--- config.mk ---
export PLATFORM = asap7
export DESIGN_NAME = axis_pkt_arbiter
export DESIGN_NICKNAME = d
export VERILOG_FILES = /design/src/rtl/axis_arb_pkg.sv /design/src/rtl/axis_skid_buf.sv /design/src/rtl/axis_pkt_arbiter.sv
export SDC_FILE = /design/constraint.sdc
export NUM_CORES = 1
export LEC_CHECK = 0
export ABC_CLOCK_PERIOD_IN_PS = 280
export BUFFER_PORTS_ARGS = -buffer_cell BUFx4_ASAP7_75t_R
export CAP_MARGIN = 25
export CORE_UTILIZATION = 31
export CORNER = TC
export CTS_BUF_LIST = BUFx8_ASAP7_75t_R
export DETAILED_ROUTE_END_ITERATION = 16
export GPL_TIMING_DRIVEN = 0
export PLACE_DENSITY = 0.53
export SLEW_MARGIN = 30
export SYNTH_ARGS = -nofsm -noshare
export SYNTH_HDL_FRONTEND = slang
export SYNTH_SLANG_ARGS = --single-unit
--- constraint.sdc ---
# times in ps, capacitances in fF
create_clock -name aclk -period 280 [get_ports aclk]
set_input_delay 0 -clock aclk [delete_from_list [all_inputs] [get_ports aclk]]
set_output_delay 0 -clock aclk [all_outputs]
set_load 3 [all_outputs]
--- src/rtl/axis_arb_pkg.sv ---
// Shared types and helpers for the AXI-Stream packet arbiter.
package axis_arb_pkg;

    localparam int DEF_DATA_W = 32;
    localparam int DEF_STRB_W = DEF_DATA_W / 8;
    localparam int MAX_SRC    = 8;

    typedef enum logic [0:0] {
        IDLE  = 1'b0,
        GRANT = 1'b1
    } arb_state_e;

    // Round-robin pick: first requester after 'last', wrapping modulo num_src.
    // Falls back to 'last' when nobody requests; callers only use it when req != 0.
    function automatic logic [2:0] rr_pick(
        input logic [MAX_SRC-1:0] req,
        input logic [2:0]         last,
        input int                 num_src
    );
        logic [2:0] pick;
        logic [2:0] idx;
        logic       found;
        pick  = last;
        found = 1'b0;
        for (int k = 1; k <= MAX_SRC; k++) begin
            idx = 3'((int'(last) + k) % num_src);
            if (!found && (k <= num_src) && req[idx]) begin
                pick  = idx;
                found = 1'b1;
            end
        end
        return pick;
    endfunction

endpackage

--- src/rtl/axis_skid_buf.sv ---
// Two-entry AXI-Stream register slice. The main entry drives the registered
// outputs; the skid entry catches the beat that arrives while the output stalls.
// Upstream ready is simply "skid entry empty", which keeps full throughput.
module axis_skid_buf #(
    parameter int WIDTH = 8
) (
    input  logic             aclk,
    input  logic             aresetn,
    input  logic [WIDTH-1:0] s_data_i,
    input  logic             s_valid_i,
    output logic             s_ready_o,
    output logic [WIDTH-1:0] m_data_o,
    output logic             m_valid_o,
    input  logic             m_ready_i
);

    logic [WIDTH-1:0] main_q;
    logic [WIDTH-1:0] skid_q;
    logic             main_vld_q;
    logic             skid_vld_q;
    logic             push;
    logic             advance;

    assign s_ready_o = !skid_vld_q;
    assign push      = s_valid_i && !skid_vld_q;
    assign advance   = !main_vld_q || m_ready_i;
    assign m_data_o  = main_q;
    assign m_valid_o = main_vld_q;

    // Main entry: refill from the skid entry first so beat order is preserved.
    // NOTE: non-blocking assignments so every register samples pre-edge values.
    always_ff @(posedge aclk) begin
        if (!aresetn) begin
            main_vld_q <= 1'b0;
            main_q     <= '0;
        end else if (advance) begin
            if (skid_vld_q) begin
                main_vld_q <= 1'b1;
                main_q     <= skid_q;
            end else begin
                main_vld_q <= push;
                if (push) begin
                    main_q <= s_data_i;
                end
            end
        end
    end

    // Skid valid: set when a beat arrives during an output stall, cleared on drain.
    always_ff @(posedge aclk) begin
        if (!aresetn) begin
            skid_vld_q <= 1'b0;
        end else if (advance) begin
            skid_vld_q <= 1'b0;
        end else if (push) begin
            skid_vld_q <= 1'b1;
        end
    end

    // Skid payload capture.
    // NOTE: payload-only register left without reset; skid_vld_q gates every use.
    always_ff @(posedge aclk) begin
        if (!advance && push) begin
            skid_q <= s_data_i;
        end
    end

endmodule

--- src/rtl/axis_pkt_arbiter.sv ---
// Packet-level round-robin arbiter: NUM_SRC AXI-Stream sources share one master
// port. A grant is held from the first beat through tlast, so packets never
// interleave. Each packet costs one arbitration cycle in IDLE.
module axis_pkt_arbiter
    import axis_arb_pkg::*;
#(
    parameter int NUM_SRC = 4,
    parameter int DATA_W  = DEF_DATA_W,
    parameter int STRB_W  = DATA_W / 8,
    parameter int ID_W    = $clog2(NUM_SRC)
) (
    input  logic                      aclk,
    input  logic                      aresetn,
    input  logic [NUM_SRC*DATA_W-1:0] s_tdata,
    input  logic [NUM_SRC*STRB_W-1:0] s_tstrb,
    input  logic [NUM_SRC-1:0]        s_tlast,
    input  logic [NUM_SRC-1:0]        s_tvalid,
    output logic [NUM_SRC-1:0]        s_tready,
    output logic [DATA_W-1:0]         m_tdata,
    output logic [STRB_W-1:0]         m_tstrb,
    output logic                      m_tlast,
    output logic [ID_W-1:0]           m_tid,
    output logic                      m_tvalid,
    input  logic                      m_tready,
    output logic                      busy,
    output logic [ID_W-1:0]           grant_idx
);

    localparam int PAY_W = DATA_W + STRB_W + 1 + ID_W;

    arb_state_e        state_q, state_d;
    logic [ID_W-1:0]   grant_q, grant_d;
    logic [ID_W-1:0]   last_q, last_d;
    logic              skid_in_ready;
    logic              sel_valid;
    logic              sel_last;
    logic              accept;
    logic [PAY_W-1:0]  pay_in;
    logic [PAY_W-1:0]  pay_out;

    assign sel_valid = (state_q == GRANT) && s_tvalid[grant_q];
    assign sel_last  = s_tlast[grant_q];
    assign accept    = sel_valid && skid_in_ready;
    assign pay_in    = {s_tdata[int'(grant_q)*DATA_W +: DATA_W],
                        s_tstrb[int'(grant_q)*STRB_W +: STRB_W],
                        sel_last, grant_q};

    assign busy      = (state_q == GRANT);
    assign grant_idx = grant_q;
    assign {m_tdata, m_tstrb, m_tlast, m_tid} = pay_out;

    // Ready is routed only to the granted source, and only while holding a grant.
    always_comb begin
        s_tready = '0;
        if (state_q == GRANT) begin
            s_tready[grant_q] = skid_in_ready;
        end
    end

    // Arbitration FSM: pick in IDLE, hold the grant until the tlast beat is accepted.
    always_comb begin
        // NOTE: defaults first so no path leaves a variable unassigned (no latches).
        state_d = state_q;
        grant_d = grant_q;
        last_d  = last_q;
        case (state_q)
            IDLE: begin
                if (|s_tvalid) begin
                    grant_d = ID_W'(rr_pick(MAX_SRC'(s_tvalid), 3'(last_q), NUM_SRC));
                    state_d = GRANT;
                end
            end
            GRANT: begin
                if (accept && sel_last) begin
                    last_d  = grant_q;
                    state_d = IDLE;
                end
            end
            default: state_d = IDLE;
        endcase
    end

    // State registers; last_grant resets so source 0 has top priority.
    always_ff @(posedge aclk) begin
        if (!aresetn) begin
            state_q <= IDLE;
            grant_q <= '0;
            last_q  <= ID_W'(NUM_SRC - 1);
        end else begin
            state_q <= state_d;
            grant_q <= grant_d;
            last_q  <= last_d;
        end
    end

    axis_skid_buf #(
        .WIDTH(PAY_W)
    ) u_skid (
        .aclk      (aclk),
        .aresetn   (aresetn),
        .s_data_i  (pay_in),
        .s_valid_i (sel_valid),
        .s_ready_o (skid_in_ready),
        .m_data_o  (pay_out),
        .m_valid_o (m_tvalid),
        .m_ready_i (m_tready)
    );

    a_ready_onehot: assert property (@(posedge aclk) disable iff (!aresetn) $onehot0(s_tready))
        else $fatal(1, "s_tready asserted to more than one source");

endmodule

--- asap7_excerpts/config.mk ---
# Excerpt of asap7/config.mk
# The design's config.mk overrides what is set with ?=.
export DONT_USE_CELLS          = *x1p*_ASAP7* *xp*_ASAP7*
export DONT_USE_CELLS          += SDF* ICG*
export IO_PLACER_H             ?= M4
export IO_PLACER_V             ?= M5
export MIN_ROUTING_LAYER       ?= M2
export MIN_CLK_ROUTING_LAYER   ?= M4
export MAX_ROUTING_LAYER       ?= M7
--- asap7_excerpts/tech.lef ---
# Excerpt of asap7/lef/asap7_tech_1x_201209.lef
LAYER M1
  TYPE ROUTING ;
  DIRECTION VERTICAL ;
  PITCH 0.036 ;
  WIDTH 0.018 ;
END M1
LAYER M2
  TYPE ROUTING ;
  DIRECTION HORIZONTAL ;
  WIDTH 0.018 ;
  PITCH 0.045 0.036 ;
END M2
LAYER M3
  TYPE ROUTING ;
  DIRECTION VERTICAL ;
  PITCH 0.036 ;
  WIDTH 0.018 ;
END M3
LAYER M4
  TYPE ROUTING ;
  DIRECTION HORIZONTAL ;
  PITCH 0.048 ;
  WIDTH 0.024 ;
END M4
LAYER M5
  TYPE ROUTING ;
  DIRECTION VERTICAL ;
  PITCH 0.048 ;
  WIDTH 0.024 ;
END M5
LAYER M6
  TYPE ROUTING ;
  DIRECTION HORIZONTAL ;
  PITCH 0.064 ;
  WIDTH 0.032 ;
END M6
LAYER M7
  TYPE ROUTING ;
  DIRECTION VERTICAL ;
  PITCH 0.064 ;
  WIDTH 0.032 ;
  TYPE ROUTING ;
  DIRECTION VERTICAL ;
END M7
# Excerpt of asap7/lef/asap7sc7p5t_28_R_1x_220121a.lef
SITE asap7sc7p5t
  CLASS CORE ;
  SIZE 0.054 BY 0.270 ;
END asap7sc7p5t
--- asap7_excerpts/setRC.tcl ---
# Excerpt of asap7/setRC.tcl
# Resistance in kohm and capacitance in fF, per um of wire. Final timing uses extracted values instead.
set_layer_rc -layer M2 -resistance 4.62311E-02 -capacitance 1.84542E-01
set_layer_rc -layer M3 -resistance 3.63251E-02 -capacitance 1.53955E-01
set_layer_rc -layer M4 -resistance 2.03083E-02 -capacitance 1.89434E-01
set_layer_rc -layer M5 -resistance 1.93005E-02 -capacitance 1.71593E-01
set_layer_rc -layer M6 -resistance 1.18619E-02 -capacitance 1.76146E-01
set_layer_rc -layer M7 -resistance 1.25311E-02 -capacitance 1.47030E-01
set_wire_rc -signal -resistance 3.23151E-02 -capacitance 1.73323E-01
set_wire_rc -clock -resistance 5.13971E-02 -capacitance 1.44549E-01
--- asap7_excerpts/cells.lib ---
/* Parts of the Liberty data used for synthesis and timing (excerpt, values as in the source).
   Cells: for some kinds of gate, the type with the most total area after synthesis (run 1). Some
   cells of the worst setup path after synthesis (run 1) are included. Delay tables are given for
   some arcs of that path, cut to the rows and columns near its slews and loads. Where several
   tables fit an arc's edges, the slowest sets its delay; tables that set no delay on this path are
   left out. All files have the units and conditions of the first. Everything else is left out. */
/* asap7/lib/NLDM/asap7sc7p5t_INVBUF_RVT_TT_nldm_220122.lib.gz */
library (asap7sc7p5t_INVBUF_RVT_TT_nldm_211120) {
  delay_model : table_lookup;
  capacitive_load_unit (1,ff);
  leakage_power_unit : "1pW";
  time_unit : "1ps";
  voltage_unit : "1V";
  nom_temperature : 25;
  nom_voltage : 0.7;
  operating_conditions (PVT_0P7V_25C) {
    process : 1;
    temperature : 25;
    voltage : 0.7;
  }
  lu_table_template (delay_template_7x7_x1) {
    variable_1 : input_net_transition;
    variable_2 : total_output_net_capacitance;
  }
  cell (BUFx2_ASAP7_75t_R) {
    area : 0.0729;
    pin (Y) {
      direction : output;
      function : "A";
      timing () {
        related_pin : "A";
        timing_sense : positive_unate;
        timing_type : combinational;
        cell_rise (delay_template_7x7_x1) {
          index_1 ("20, 40, 80");
          index_2 ("2.88, 5.76, 11.52");
          values ( \
            "25.515, 31.5351, 43.0399", \
            "31.04, 37.1229, 48.6769", \
            "38.488, 44.615, 56.2311" \
          );
        }
      }
    }
    pin (A) {
      direction : input;
      capacitance : 0.534279;
      rise_capacitance : 0.534279;
      fall_capacitance : 0.53423;
    }
  }
  cell (BUFx3_ASAP7_75t_R) {
    area : 0.08748;
    pin (Y) {
      direction : output;
      function : "A";
      timing () {
        related_pin : "A";
        timing_sense : positive_unate;
        timing_type : combinational;
        cell_rise (delay_template_7x7_x1) {
          index_1 ("10, 20, 40");
          index_2 ("2.88, 5.76, 11.52, 23.04");
          values ( \
            "19.5031, 23.7218, 31.6066, 46.9681", \
            "22.7706, 26.961, 34.7612, 50.1283", \
            "28.069, 32.3295, 40.228, 55.5787" \
          );
        }
      }
    }
    pin (A) {
      direction : input;
      capacitance : 0.62959;
      rise_capacitance : 0.62959;
      fall_capacitance : 0.629566;
    }
  }
  cell (BUFx4f_ASAP7_75t_R) {
    area : 0.11664;
    pin (Y) {
      direction : output;
      function : "A";
      timing () {
        related_pin : "A";
        timing_sense : positive_unate;
        timing_type : combinational;
        cell_rise (delay_template_7x7_x1) {
          index_1 ("40, 80");
          index_2 ("2.88, 5.76, 11.52");
          values ( \
            "26.5543, 29.9432, 36.0322", \
            "33.5694, 37.0291, 43.1207" \
          );
        }
      }
    }
    pin (A) {
      direction : input;
      capacitance : 1.00419;
      rise_capacitance : 1.00419;
      fall_capacitance : 1.00375;
    }
  }
}
/* asap7/lib/NLDM/asap7sc7p5t_OA_RVT_TT_nldm_211120.lib.gz */
library (asap7sc7p5t_OA_RVT_TT_nldm_211120) {
  lu_table_template (delay_template_7x7_x1) {
    variable_1 : input_net_transition;
    variable_2 : total_output_net_capacitance;
  }
  cell (OA211x2_ASAP7_75t_R) {
    area : 0.11664;
    leakage_power () {
      value : 158.446;
    }
    pin (Y) {
      direction : output;
      function : "(A1 * B * C) + (A2 * B * C)";
    }
    pin (A1) {
      direction : input;
      capacitance : 0.488092;
      rise_capacitance : 0.483123;
      fall_capacitance : 0.488092;
    }
    pin (A2) {
      direction : input;
      capacitance : 0.516908;
      rise_capacitance : 0.516651;
      fall_capacitance : 0.516908;
    }
    pin (B) {
      direction : input;
      capacitance : 0.393812;
      rise_capacitance : 0.393812;
      fall_capacitance : 0.387549;
    }
    pin (C) {
      direction : input;
      capacitance : 0.404454;
      rise_capacitance : 0.404454;
      fall_capacitance : 0.395856;
    }
  }
  cell (OA222x2_ASAP7_75t_R) {
    area : 0.17496;
    pin (Y) {
      direction : output;
      function : "(A1 * B1 * C1) + (A1 * B1 * C2) + (A1 * B2 * C1) + (A1 * B2 * C2) + (A2 * B1 * C1) + (A2 * B1 * C2) + (A2 * B2 * C1) + (A2 * B2 * C2)";
      timing () {
        related_pin : "C2";
        timing_sense : positive_unate;
        timing_type : combinational;
        when : "(!A1 * A2 * !B1 * B2 * !C1)";
        cell_rise (delay_template_7x7_x1) {
          index_1 ("5, 10");
          index_2 ("1.44, 2.88");
          values ( \
            "34.824, 39.2688", \
            "35.9618, 40.4132" \
          );
        }
      }
    }
    pin (A1) {
      direction : input;
      capacitance : 0.589071;
      rise_capacitance : 0.588953;
      fall_capacitance : 0.589071;
    }
    pin (A2) {
      direction : input;
      capacitance : 0.54543;
      rise_capacitance : 0.538624;
      fall_capacitance : 0.54543;
    }
    pin (B1) {
      direction : input;
      capacitance : 0.544597;
      rise_capacitance : 0.544597;
      fall_capacitance : 0.538149;
    }
    pin (B2) {
      direction : input;
      capacitance : 0.498912;
      rise_capacitance : 0.497985;
      fall_capacitance : 0.498912;
    }
    pin (C1) {
      direction : input;
      capacitance : 0.548482;
      rise_capacitance : 0.548482;
      fall_capacitance : 0.541228;
    }
    pin (C2) {
      direction : input;
      capacitance : 0.515187;
      rise_capacitance : 0.515187;
      fall_capacitance : 0.514814;
    }
  }
}
/* asap7/lib/NLDM/asap7sc7p5t_SEQ_RVT_TT_nldm_220123.lib */
library (asap7sc7p5t_SEQ_RVT_TT_nldm_220123) {
  lu_table_template (delay_template_7x7) {
    variable_1 : input_net_transition;
    variable_2 : total_output_net_capacitance;
  }
  cell (DFFHQNx1_ASAP7_75t_R) {
    area : 0.2916;
    leakage_power () {
      value : 229.737;
    }
    pin (QN) {
      direction : output;
      function : "IQN";
      timing () {
        related_pin : "CLK";
        timing_sense : non_unate;
        timing_type : rising_edge;
        cell_rise (delay_template_7x7) {
          index_1 ("5, 10");
          index_2 ("2.88, 5.76");
          values ( \
            "59.6949, 73.0025", \
            "61.4278, 74.7336" \
          );
        }
      }
    }
    pin (CLK) {
      direction : input;
      capacitance : 0.474736;
      rise_capacitance : 0.474467;
      fall_capacitance : 0.474736;
    }
    pin (D) {
      direction : input;
      capacitance : 0.558822;
      rise_capacitance : 0.558822;
      fall_capacitance : 0.555706;
    }
    ff (IQN,IQNN) {
      clocked_on : "CLK";
      next_state : "!D";
    }
  }
}
/* asap7/lib/NLDM/asap7sc7p5t_SIMPLE_RVT_TT_nldm_211120.lib.gz */
library (asap7sc7p5t_SIMPLE_RVT_TT_nldm_211120) {
  cell (NAND2x1_ASAP7_75t_R) {
    area : 0.08748;
    leakage_power () {
      value : 91.2355;
    }
    pin (Y) {
      direction : output;
      function : "(!A) + (!B)";
    }
    pin (A) {
      direction : input;
      capacitance : 0.990183;
      rise_capacitance : 0.990183;
      fall_capacitance : 0.953971;
    }
    pin (B) {
      direction : input;
      capacitance : 0.990331;
      rise_capacitance : 0.988843;
      fall_capacitance : 0.990331;
    }
  }
  cell (NOR2x1_ASAP7_75t_R) {
    area : 0.08748;
    leakage_power () {
      value : 82.0628;
    }
    pin (Y) {
      direction : output;
      function : "(!A * !B)";
    }
    pin (A) {
      direction : input;
      capacitance : 1.00136;
      rise_capacitance : 0.963743;
      fall_capacitance : 1.00136;
    }
    pin (B) {
      direction : input;
      capacitance : 1.01718;
      rise_capacitance : 1.01718;
      fall_capacitance : 1.01471;
    }
  }
}
Word level (Yosys, flattened, before mapping)
Index checks and enable logic that the tools add are counted.

Register bits after elaboration: 85. Word-level logic and storage cells: 85.

$add $sub $neg: 4. Magnitude comparators: 6. Shift-type cells: 2. Multiplexer cells: 34. Bitwise operators: 7. Reduce and logical (&&, ||, !) cells: 25.

Operator list (number): $shiftx A128 B8 Y32 (1); $mux W39 (2); $mux W1 (19); $lt A3 B4 Y1 const B (4); $shiftx A16 B5 Y4 (1); $bmux W1 S3 (4); $reduce_or A2 Y1 (5); $logic_and A1 B1 Y1 (8); $mux W2 (4); $logic_not A1 Y1 (6); $reduce_and A2 Y1 (3); $add A2 B1 Y2 const B (2); $add A2 B2 Y2 const B (2); $and A1 B1 Y1 const A (4); $and A4 B4 Y4 (1); $bmux W1 S2 (2); $mux W4 (1); $reduce_or A4 Y1 (1); $lt A2 B3 Y1 const B (1); $demux W1 S2 (1); $ge A2 B1 Y1 const B (1); $not A1 Y1 (2); $pmux W1 S2 (1); $reduce_bool A2 Y1 (1); $logic_or A1 B1 Y1 (1).

Logic depth before layout (Yosys ltp)
Gate-level depths: netlist (run 1).

Depth in word-level cells: 21. Depth in mapped cells: 8. Gate-level depth less buffers: 5.

By module
Synthesis (run 1) repeated with hierarchy kept, for this count alone.

Cells, all modules: 699. Area, all modules: 79.446 µm².

By module, submodules not included: axis_skid_buf (times used 1, cells each 392, area an instance 51.074 µm²); axis_pkt_arbiter (times used 1, cells each 307, area an instance 28.373 µm²).

Worst setup path after synthesis (run 1)
OpenSTA, ideal clock, no wires.

Path type: reg-to-reg. Start point: reg grant_q[1] (netlist: grant_idx[1]). End point: reg u_skid.main_q[34] (netlist: u_skid.m_data_o[34]). Library setup time: 20.1 ps. Arrival: 263.5 ps. Required time: 259.9 ps. Slack: -3.6 ps. Stages on the path, launching flop included: 8. Path buffers: 4. Path through: DFFHQNx1 -> BUFx4f -> OA21x2 -> OA222x2 -> BUFx3 -> BUFx3 -> BUFx2 -> OA211x2.

Cells in the longest elaborated chain, start to end: 6.

RTL lines: from (decl) (RTL line axis_pkt_arbiter.sv:32) `logic [ID_W-1:0] grant_q, grant_d;`; from (signal assigned) (RTL line axis_pkt_arbiter.sv:91) `grant_q <= grant_d;`; parallel branches: the longest is 6 deep, another holds $shiftx A128 B8 Y32; to (signal assigned) (RTL line axis_skid_buf.sv:39) `main_q <= skid_q;`; to (signal assigned) (RTL line axis_skid_buf.sv:43) `main_q <= s_data_i;`; to (decl) (RTL line axis_skid_buf.sv:17) `logic [WIDTH-1:0] main_q;`.

Several ways; the timed one is not identified. The select of a mux whose other input is x is not followed. A chain may end at the register's enable or synchronous reset.

Worst setup path in the final report (run 1)
Start point: reg grant_q[1] (netlist: grant_idx[1]). End point: reg u_skid.skid_q[17].

Cells in the longest elaborated chain, start to end: 5.

RTL lines: parallel branches: the longest is 5 deep, another holds $shiftx A128 B8 Y32; to (signal assigned) (RTL line axis_skid_buf.sv:64) `skid_q <= s_data_i;`; to (decl) (RTL line axis_skid_buf.sv:18) `logic [WIDTH-1:0] skid_q;`.

Several ways; the timed one is not identified. The select of a mux whose other input is x is not followed.

Cells and area after synthesis (run 1), for the excerpt's cell types
Cells by type: DFFHQNx1 (number 85, area 24.786 µm²); NAND2x1 (number 158, area 13.822 µm²); OA211x2 (number 116, area 13.530 µm²); NOR2x1 (number 78, area 6.823 µm²); BUFx2 (number 42, area 3.062 µm²); BUFx3 (number 10, area 0.875 µm²); OA222x2 (number 1, area 0.175 µm²); BUFx4f (number 1, area 0.117 µm²); other types (17) (number 245, area 17.496 µm²); all cells (number 736, area 80.686 µm²).

Worst setup path after synthesis (run 1), arc by arc
OpenSTA, ideal clock, no wires.

Path type: reg-to-reg. Clock arrival at the launching flip-flop: 0.0 ps.

Arc by arc: DFFHQNx1 (timing arc CLK->QN, edge in and out rise->rise, input transition 0.0 ps, fanout 5, load 3.95 fF, cell delay 62.9 ps, output arrival 62.9 ps); BUFx4f (timing arc A->Y, edge in and out rise->rise, input transition 45.9 ps, fanout 10, load 6.38 fF, cell delay 31.6 ps, output arrival 94.6 ps); OA21x2 (timing arc A1->Y, edge in and out rise->rise, input transition 19.0 ps, fanout 1, load 0.52 fF, cell delay 23.2 ps, output arrival 117.7 ps); OA222x2 (timing arc C2->Y, edge in and out rise->rise, input transition 8.5 ps, fanout 1, load 0.63 fF, cell delay 33.1 ps, output arrival 150.8 ps); BUFx3 (timing arc A->Y, edge in and out rise->rise, input transition 12.2 ps, fanout 6, load 3.49 fF, cell delay 21.1 ps, output arrival 172.0 ps); BUFx3 (timing arc A->Y, edge in and out rise->rise, input transition 14.6 ps, fanout 10, load 8.98 fF, cell delay 29.6 ps, output arrival 201.6 ps); BUFx2 (timing arc A->Y, edge in and out rise->rise, input transition 30.3 ps, fanout 10, load 4.83 fF, cell delay 32.5 ps, output arrival 234.0 ps); OA211x2 (timing arc A1->Y, edge in and out rise->rise, input transition 25.3 ps, fanout 1, load 0.56 fF, cell delay 29.5 ps, output arrival 263.5 ps).

Arrival: 263.5 ps. Required time: 259.9 ps. Slack: -3.6 ps.

==> summary.md, run 1 <==
For the number of DRC violations after detailed-routing iteration 0, the log shows 140. The run finished, with violations left. The largest driver fanout on the critical path came out at 10.

Data arrives at the worst endpoint at 331 ps. Port buffering added 200 buffers. The logs give 0 for the number of nets still failing antenna checks after routing and 0 for the number of slew-limit violations in the final report. At the end of routability-driven placement, the weighted congestion stood at 0.531.

The layout cell share with drive strength beyond 1 works out to 48.0%. The final reports fail on negative setup slack. For the antenna diode instance count, the log shows 0. Walking the worst path, the cells encountered are BUFx3, NAND2x2, OA211x2, OR5x1, BUFx6f, BUFx6f, NAND2x1, OA21x2.

Across every metal layer, demand over resource in global routing totals 8.61%. The final setup violation count was 39; the final core area utilization was 43.0%. Synthesis produced 736 cells.

The dominant combinational cell family by area after synthesis was simple AND/OR/NAND/NOR gates. The adder-cell share of the synthesized area is 0%. The area growth from synthesis to final layout was 36.5%; the total number of H-tree levels was 3. The logs give 9 for the number of CTS-inserted buffers and 30.7% for the register area share after synthesis. Entering global routing, the biggest net connects 15 pins. The logs give 1 for the total number of yosys warnings and 2.96 ps for the worst clock skew. Dividing the detail-routed wire length by the instance count gives 2.21 um. In the final layout, the multi-input gates occupy 45.4 sq um. The number of buffers and inverters on the critical path is 3.

Counting flops and latches in the post-synthesis netlist gives 85. The critical path is of the reg2reg type. The post-synthesis share of cell area spent on and, or, nand and nor gates was 28.1%; the post-synthesis area per instance was 0.110 sq um. After clock tree synthesis, the clock-pin slew on the worst setup and hold paths is 18 ps. After synthesis, the largest area contributor takes up 30.7% of total cell area. Setup repair after global routing could not meet its margin everywhere.

Across the whole layout, storage elements account for 24.8 sq um. Across the run, the number of max-cap violations was 0. The first global-routing pass estimated 3490 um of wire.

The total overflow left after global routing is 0. For the worst setup path, the data required time is 323 ps. The xor/xnor cell area share of the yosys netlist was 0%; the fill cell total of the finished layout was 1476. Using the TritonRoute via totals, the vias-per-cell ratio works out to 6.37. In this run the worst setup path begins at grant_idx[1]$_SDFFE_PN0P_. The vertical extent of the die is 18.1 um.

The clock reaches the later pin of the worst-skew pair after 55 ps. After floorplanning, the core was sized to cover 256 sq um. The ratio of total power to cell area is 12700 mW/mm^2. Yosys attributes the largest share of cell area to DFFHQNx1, NAND2x1, OA211x2. The worst pin sits at a relative slew slack of 79.9%.

The floorplan step set the die width to 18.1 um. The final worst slack is -7.93 ps, and the total standard cell area after synthesis is 80.7 sq um. The top cell types in the final layout, fill and taps aside, are BUFx4, NAND2x1, INVx1. The path type of the worst min-delay path is in2reg.

The floorplan has 59 rows. The critical path startpoint category is a register. After detailed routing, the total wire length is 2390 um. The biggest area contributor in the post-synthesis netlist is DFFHQNx1.

The number of distinct library cells after synthesis was 25. The clock period minus final worst setup slack was 288 ps; the ratio of final minimum period to clock period was 103%. For the pin with the worst max-slew slack, the measured transition is 64.3 ps.

The final hold violation count is 0. The startpoint identified for the worst register-to-register timing path is grant_idx[1]$_SDFFE_PN0P_. The peak per-stage delay on the critical path is 56 ps. STA classifies the critical path endpoint as a register. Setup total negative slack on the finished layout was measured at -217 ps. Summing the areas of all compound-gate instances in the mapped netlist gives 27.9% of the synthesized area.

Once the floorplan was initialized, standard cells occupied 31.5% of the core. The die covers 329 sq um. The worst-path cell with the longest stage delay was DFFHQNx1. The worst hold path begins at aresetn. The post-route DRC violation count is 0. The logs give 6518 for the number of global-route vias before repair and 1113 for the net total in the final layout. Detailed routing inserted a total of 6888 vias. The maximum VDD drop came out at 3.82 mV. The clock net sink count is 85. Counting stages on the worst path, the most repeated cell is BUFx6f. The family of cells with the greatest summed delay on the critical path is buffers and inverters. In this run the static leakage power is 109 nW.

The root buffer cell chosen for the clock tree is BUFx8. The longest clock path from root to sink contains 2 buffers. The most common cell after layout, fill and taps aside is BUFx4. The tools report the fmax as 3470 MHz. The wire-length estimate of the detail-placed layout is 1770 um. The first detailed-routing pass ran for 4 iterations. TritonCTS built the clock tree.

The number of nets produced by synthesis is 891, and the count of pins on the block boundary is 202.
power breakdown:
part	internal, mW	switching (mW)	total (mW)
Combinational	0.316	0.222	0.538
Clock	0.141	0.137	0.278
Sequential	0.513	0.0689	0.582
sequential cells by signal (all words and copies together), names as in the netlist:
register	count
u_skid.skid_q	39
u_skid.m_valid_o	1
busy	1
grant_idx	2
last_q	2
u_skid.m_data_o	39
u_skid.skid_vld_q	1
Yosys cell counts (all sizes together):
library cell / n
OA21: 44
OAI22: 1
OA222: 1
NOR2: 78
AO221: 1
AND3: 5
AND2: 7
AO32: 1
BUF: 60
NAND2: 158
INV: 125
OR5: 2
OA211: 116
AND5: 1
OAI21: 2
OR3: 5
DFFHQN: 85
OR4: 2
AO21: 42
per-layer routing:
| metal | global-route usage [%] | up-vias | routed length (um) |
|---|---|---|---|
| M3 | 15.9 | 354 | 1040 |
| M7 | 0 | - | 0 |
| M5 | 3.39 | 2 | 158 |
| M6 | 0 | 0 | 0 |
| M4 | 3.59 | 126 | 195 |
| M2 | 19.6 | 3581 | 1000 |
| M1 | - | 2825 | - |
final cells by class:
cell class	instances	share of cell area, %
Clock buffer	11	1.75
Timing Repair Buffer	211	19.6
Tap cell	118	3.12
Multi-Input combinational cell	466	41.2
Clock inverter	5	0.371
Buffer	60	6.45
Inverter	125	5.04
Sequential cell	85	22.5
cells by family after synthesis:
kind of cell	Yosys count
AO/OA/AOI/OAI	208
flip-flops	85
AND/OR/NAND/NOR	258
buffers and inverters	185
final timing paths:
| check | end | slack (ps) | cells after the start |
|---|---|---|---|
| worst min-delay path | grant_idx[0]$_SDFFE_PN0P_ | 4 | 2 |
| worst min register to register | u_skid.skid_q[5]$_DFFE_PP_ | 66 | 2 |
| worst max register to register | u_skid.skid_q[17]$_DFFE_PP_ | -8 | 8 |
| worst max-delay path | u_skid.skid_q[17]$_DFFE_PP_ | -8 | 8 |
through the flow:
step / hold slack (ps) / total power, mW / worst slack [ps] / instances / area (sq um)
2_1_floorplan: 19.2 / 0.967 / -3.64 / 736 / 80.7
3_3_place_gp: 46.6 / 1.11 / -32.2 / 1054 / 105
3_5_place_dp: 46.0 / 1.12 / -31.9 / 1054 / 105
4_1_cts: 0.986 / 1.39 / -9.06 / 1075 / 108
5_1_grt: 5.88 / 1.45 / -15.1 / 1081 / 110
6_report: 3.94 / 1.40 / -7.93 / 1081 / 110
repair_timing:
action,4_1_cts,5_1_grt
gates resized for setup,20,33
pin swaps,1,4
hold buffers,1,0
hold endpoints to repair,2,0
endpoints found under the setup margin,86,79
cloned,0,4
setup buffers,4,2
Note: power is estimated with default switching activity, not from simulation.
==> run 2, diff against run 1 <==
--- a/config.mk
+++ b/config.mk
@@ -6,7 +6,7 @@
 export NUM_CORES = 1
 export LEC_CHECK = 0
 export ABC_CLOCK_PERIOD_IN_PS = 280
-export BUFFER_PORTS_ARGS = -buffer_cell BUFx4_ASAP7_75t_R
+export BUFFER_PORTS_ARGS = -buffer_cell BUFx3_ASAP7_75t_R
 export CAP_MARGIN = 25
 export CORE_UTILIZATION = 31
 export CORNER = TC
@@ -14,6 +14,7 @@
 export DETAILED_ROUTE_END_ITERATION = 16
 export GPL_TIMING_DRIVEN = 0
 export PLACE_DENSITY = 0.53
+export SKIP_LAST_GASP = 1
 export SLEW_MARGIN = 30
 export SYNTH_ARGS = -nofsm -noshare
 export SYNTH_HDL_FRONTEND = slang
==> constraint.sdc (replaced) <==
# times in ps, capacitances in fF
create_clock -name aclk -period 280 [get_ports aclk]
set_input_delay 42 -clock aclk [delete_from_list [all_inputs] [get_ports aclk]]
set_output_delay 42 -clock aclk [all_outputs]
set_load 3 [all_outputs]
==> run 2 against run 1 <==
  * The flow still finishes with violations (negative setup slack)
  * Non-clock buffer count increased by 18
  * Total power decreased by 1.2%
  * Clock-buffer cell count decreased by 2
  * Sequential power about the same
  * Core utilization about the same
  * Largest power group unchanged
==> summary.md, run 2 (synthesis results as in run 1) <==
The flow ran to the end, but the final reports show violations. The checks that failed: negative setup slack. The total buffers and inverters traversed by the critical path is 4 (+1), and the normalized max-slew margin is 78.2% (-1.7 points). The fmax is 3400 MHz (-2.0%), and the ratio of final minimum period to clock period is 105% (+2.1 points). The run gives 9 (unchanged) as the number of CTS-inserted buffers. The transition time at the pin with the least slew margin is 69.8 ps (+5.55 ps), and the standard cell core area is 256 sq um (unchanged).

The buffer depth of the longest clock path is 2 (unchanged). The number of DRC violations after detailed-routing iteration 0 is 207 (+48%). The half-perimeter wire length after placement is 1760 um (-0.36%).

The run gives 24.8 sq um (unchanged) as the area taken by flip-flops and latches. Leaving out fill and tap cells, the most frequent cell in the layout is BUFx3. The final total negative setup slack is -315 ps (-97.9 ps).

For the pre-CTS worst setup slack, the log shows -32.0 ps (-0.137 ps). Setup repair after global routing could not meet its margin everywhere. The clock latency on the worst-skew pair came out at 55 ps (about the same). For the net total in the final layout, the log shows 1132 (+1.7%). The reported max-cap violation count was 0 (unchanged); the final non-filler cell total was 1100 (+1.8%). The vertical extent of the die came out at 18.1 um (unchanged). The final hold violation count is 0 (unchanged), and the count of buffers inserted at the top-level ports is 200 (unchanged).

The per-cell routed wire length is 2.21 um (-0.21%), and the layout cell share with drive strength beyond 1 is 48.9% (+0.90 points). The family of cells with the greatest summed delay on the critical path is buffers and inverters. For the post-route DRC violation count, the log shows 0 (unchanged). The multi-input combinational cell area was 45.7 sq um (+0.64%). The tools report the critical path startpoint category as a register. The leakage power total is 112 nW (+3.0%). The final worst slack was -13.9 ps (-5.96 ps); the placed standard-cell area was 102 sq um (-2.8%). Among all stages on the critical path, the largest delay is contributed by DFFHQNx1.

For the die area, the log shows 329 sq um (unchanged). Total number of placement rows: 59 (unchanged). The all-layer global routing usage is 8.66% (+0.052 points), and the routed length on M3 is 1090 um (+5.6%). The number of nets still failing antenna checks after routing was 0 (unchanged); the number of vias after detailed routing was 6993 (+1.5%).

The via density per instance was 6.36 (-0.23%); the largest net degree at the start of global routing was 14 (-1). The worst setup path is captured at a register. In the layout the commonest cells are BUFx3, NAND2x1, INVx1. The maximum VDD drop was 3.56 mV (-7.0%). The peak per-stage delay on the critical path was 56 ps (about the same). The logs give 202 (unchanged) for the count of pins on the block boundary and 6690 (+2.6%) for the number of global-route vias before repair. The signal arrival time at the worst endpoint is 337 ps (+6 ps).

The largest driver fanout on the critical path is 7 (-3), and the data required time at the worst endpoint is 323 ps (about the same). For the number of slew-limit violations in the final report, the log shows 0 (unchanged). The global-route wire length before repair was 3510 um (+0.66%); the ratio of total power to cell area was 12500 mW/mm^2 (-1.3%).

The tree is rooted in a BUFx8. The logs give 3 (unchanged) for the total number of H-tree levels and 2430 um (+1.5%) for the total detailed-routing wirelength. Overflow left after global routing: 0 (unchanged). The critical path in this run is classified as reg2reg.

The run gives 0 (unchanged) as the antenna diode instance count. The number of iterations in the first detailed-routing pass is 4 (unchanged). Register clock-pin slew on the reported worst setup and hold paths: 18 ps (about the same).

The number of placed instances with taps included was 1054 (unchanged); the M2 layer wirelength in the final routing was 1020 um (+1.5%). Walking the worst path, the cells encountered are BUFx3, NAND2x2, OA211x2, OR5x1, BUFx6f, BUFx6f, BUFx12f, NAND2x2, OA21x2. The clock period minus final worst setup slack is 294 ps (+5.96 ps).

The final setup violation count was 70 (+79%); the clock net sink count was 85 (unchanged). TritonCTS built the clock tree. The logs give 43.0% (about the same) for the final core area utilization and 110 sq um (about the same) for the final instance area. The x dimension of the die is 18.1 um (unchanged), and the M4 wire length is 189 um (-3.1%). Area growth from synthesis to final layout: 36.6% (about the same).

The initial core utilization is 31.5% (unchanged). The worst clock skew is 2.97 ps (+0.0126 ps). The worst hold path belongs to the class in2reg.

The final weighted congestion in routability-driven placement is 0.531 (about the same). The run gives 1470 (-0.41%) as the fill cell total of the finished layout.
run 2: changes by cell type in the layout (fill, tap and decap cells not counted), moves of 2 or more:
cell | previous run | this run
BUFx4f | 5 | 7
NAND2x1 | 155 | 153
NAND2x2 | 3 | 5
BUFx4 | 200 | 2
INVx1 | 122 | 125
BUFx3 | 16 | 228
BUFx8 | 11 | 9
BUFx2 | 32 | 23
BUFx12f | 11 | 16
BUFx6f | 7 | 13
run 2: final cells by class:
type                    count  area share (%)
flip-flops and latches     85            22.5
multi-input cells         467            41.4
clock inverters             7           0.384
clock buffers               9            1.43
plain buffers              59            7.00
repair buffers            230            19.1
well taps                 118            3.12
inverters                 125            5.04
run 2: where the power goes:
| group | total (mW) | internal (mW) | switching [mW] | leakage, nW |
|---|---|---|---|---|
| Combinational | 0.549 | 0.320 | 0.229 | 90.8 |
| Sequential | 0.584 | 0.513 | 0.0706 | 19.0 |
| Clock | 0.248 | 0.117 | 0.131 | 2.53 |
run 2: metal layers:
layer	GRT usage [%]	vias up
M3	16.6	349
M5	2.84	2
M1	-	2868
M6	0	0
M7	0	-
M4	3.41	133
M2	19.6	3641
run 2: timing repair:
action	CTS	global route
cloned	4	7
pin swaps	8	8
resized for setup	60	30
endpoints found under the setup margin	87	86
hold buffers	0	0
setup buffers	12	8
run 2: path summary, 6_finish.rpt:
kind                            cells past startpoint                              to  slack (ps)                        from
worst max register to register                      9     u_skid.skid_q[17]$_DFFE_PP_         -14   grant_idx[1]$_SDFFE_PN0P_
worst max-delay path                                9     u_skid.skid_q[17]$_DFFE_PP_         -14   grant_idx[1]$_SDFFE_PN0P_
worst min-delay path                                3  u_skid.skid_vld_q$_SDFFE_PP0P_          28                    m_tready
worst min register to register                      2      u_skid.skid_q[0]$_DFFE_PP_          67  u_skid.skid_q[0]$_DFFE_PP_
run 2: stage by stage:
stage	power, mW	hold slack, ps
after floorplan	0.967	61.2
after global placement	1.10	65.9
after detailed placement	1.10	66.1
after CTS	1.37	19.6
after global routing	1.43	26.7
final	1.38	28.4
run 2: worst min-delay path: cells and delay by family:
family	cells	cell delay, ps
buffers and inverters	1	13
AND/OR/NAND/NOR	2	41
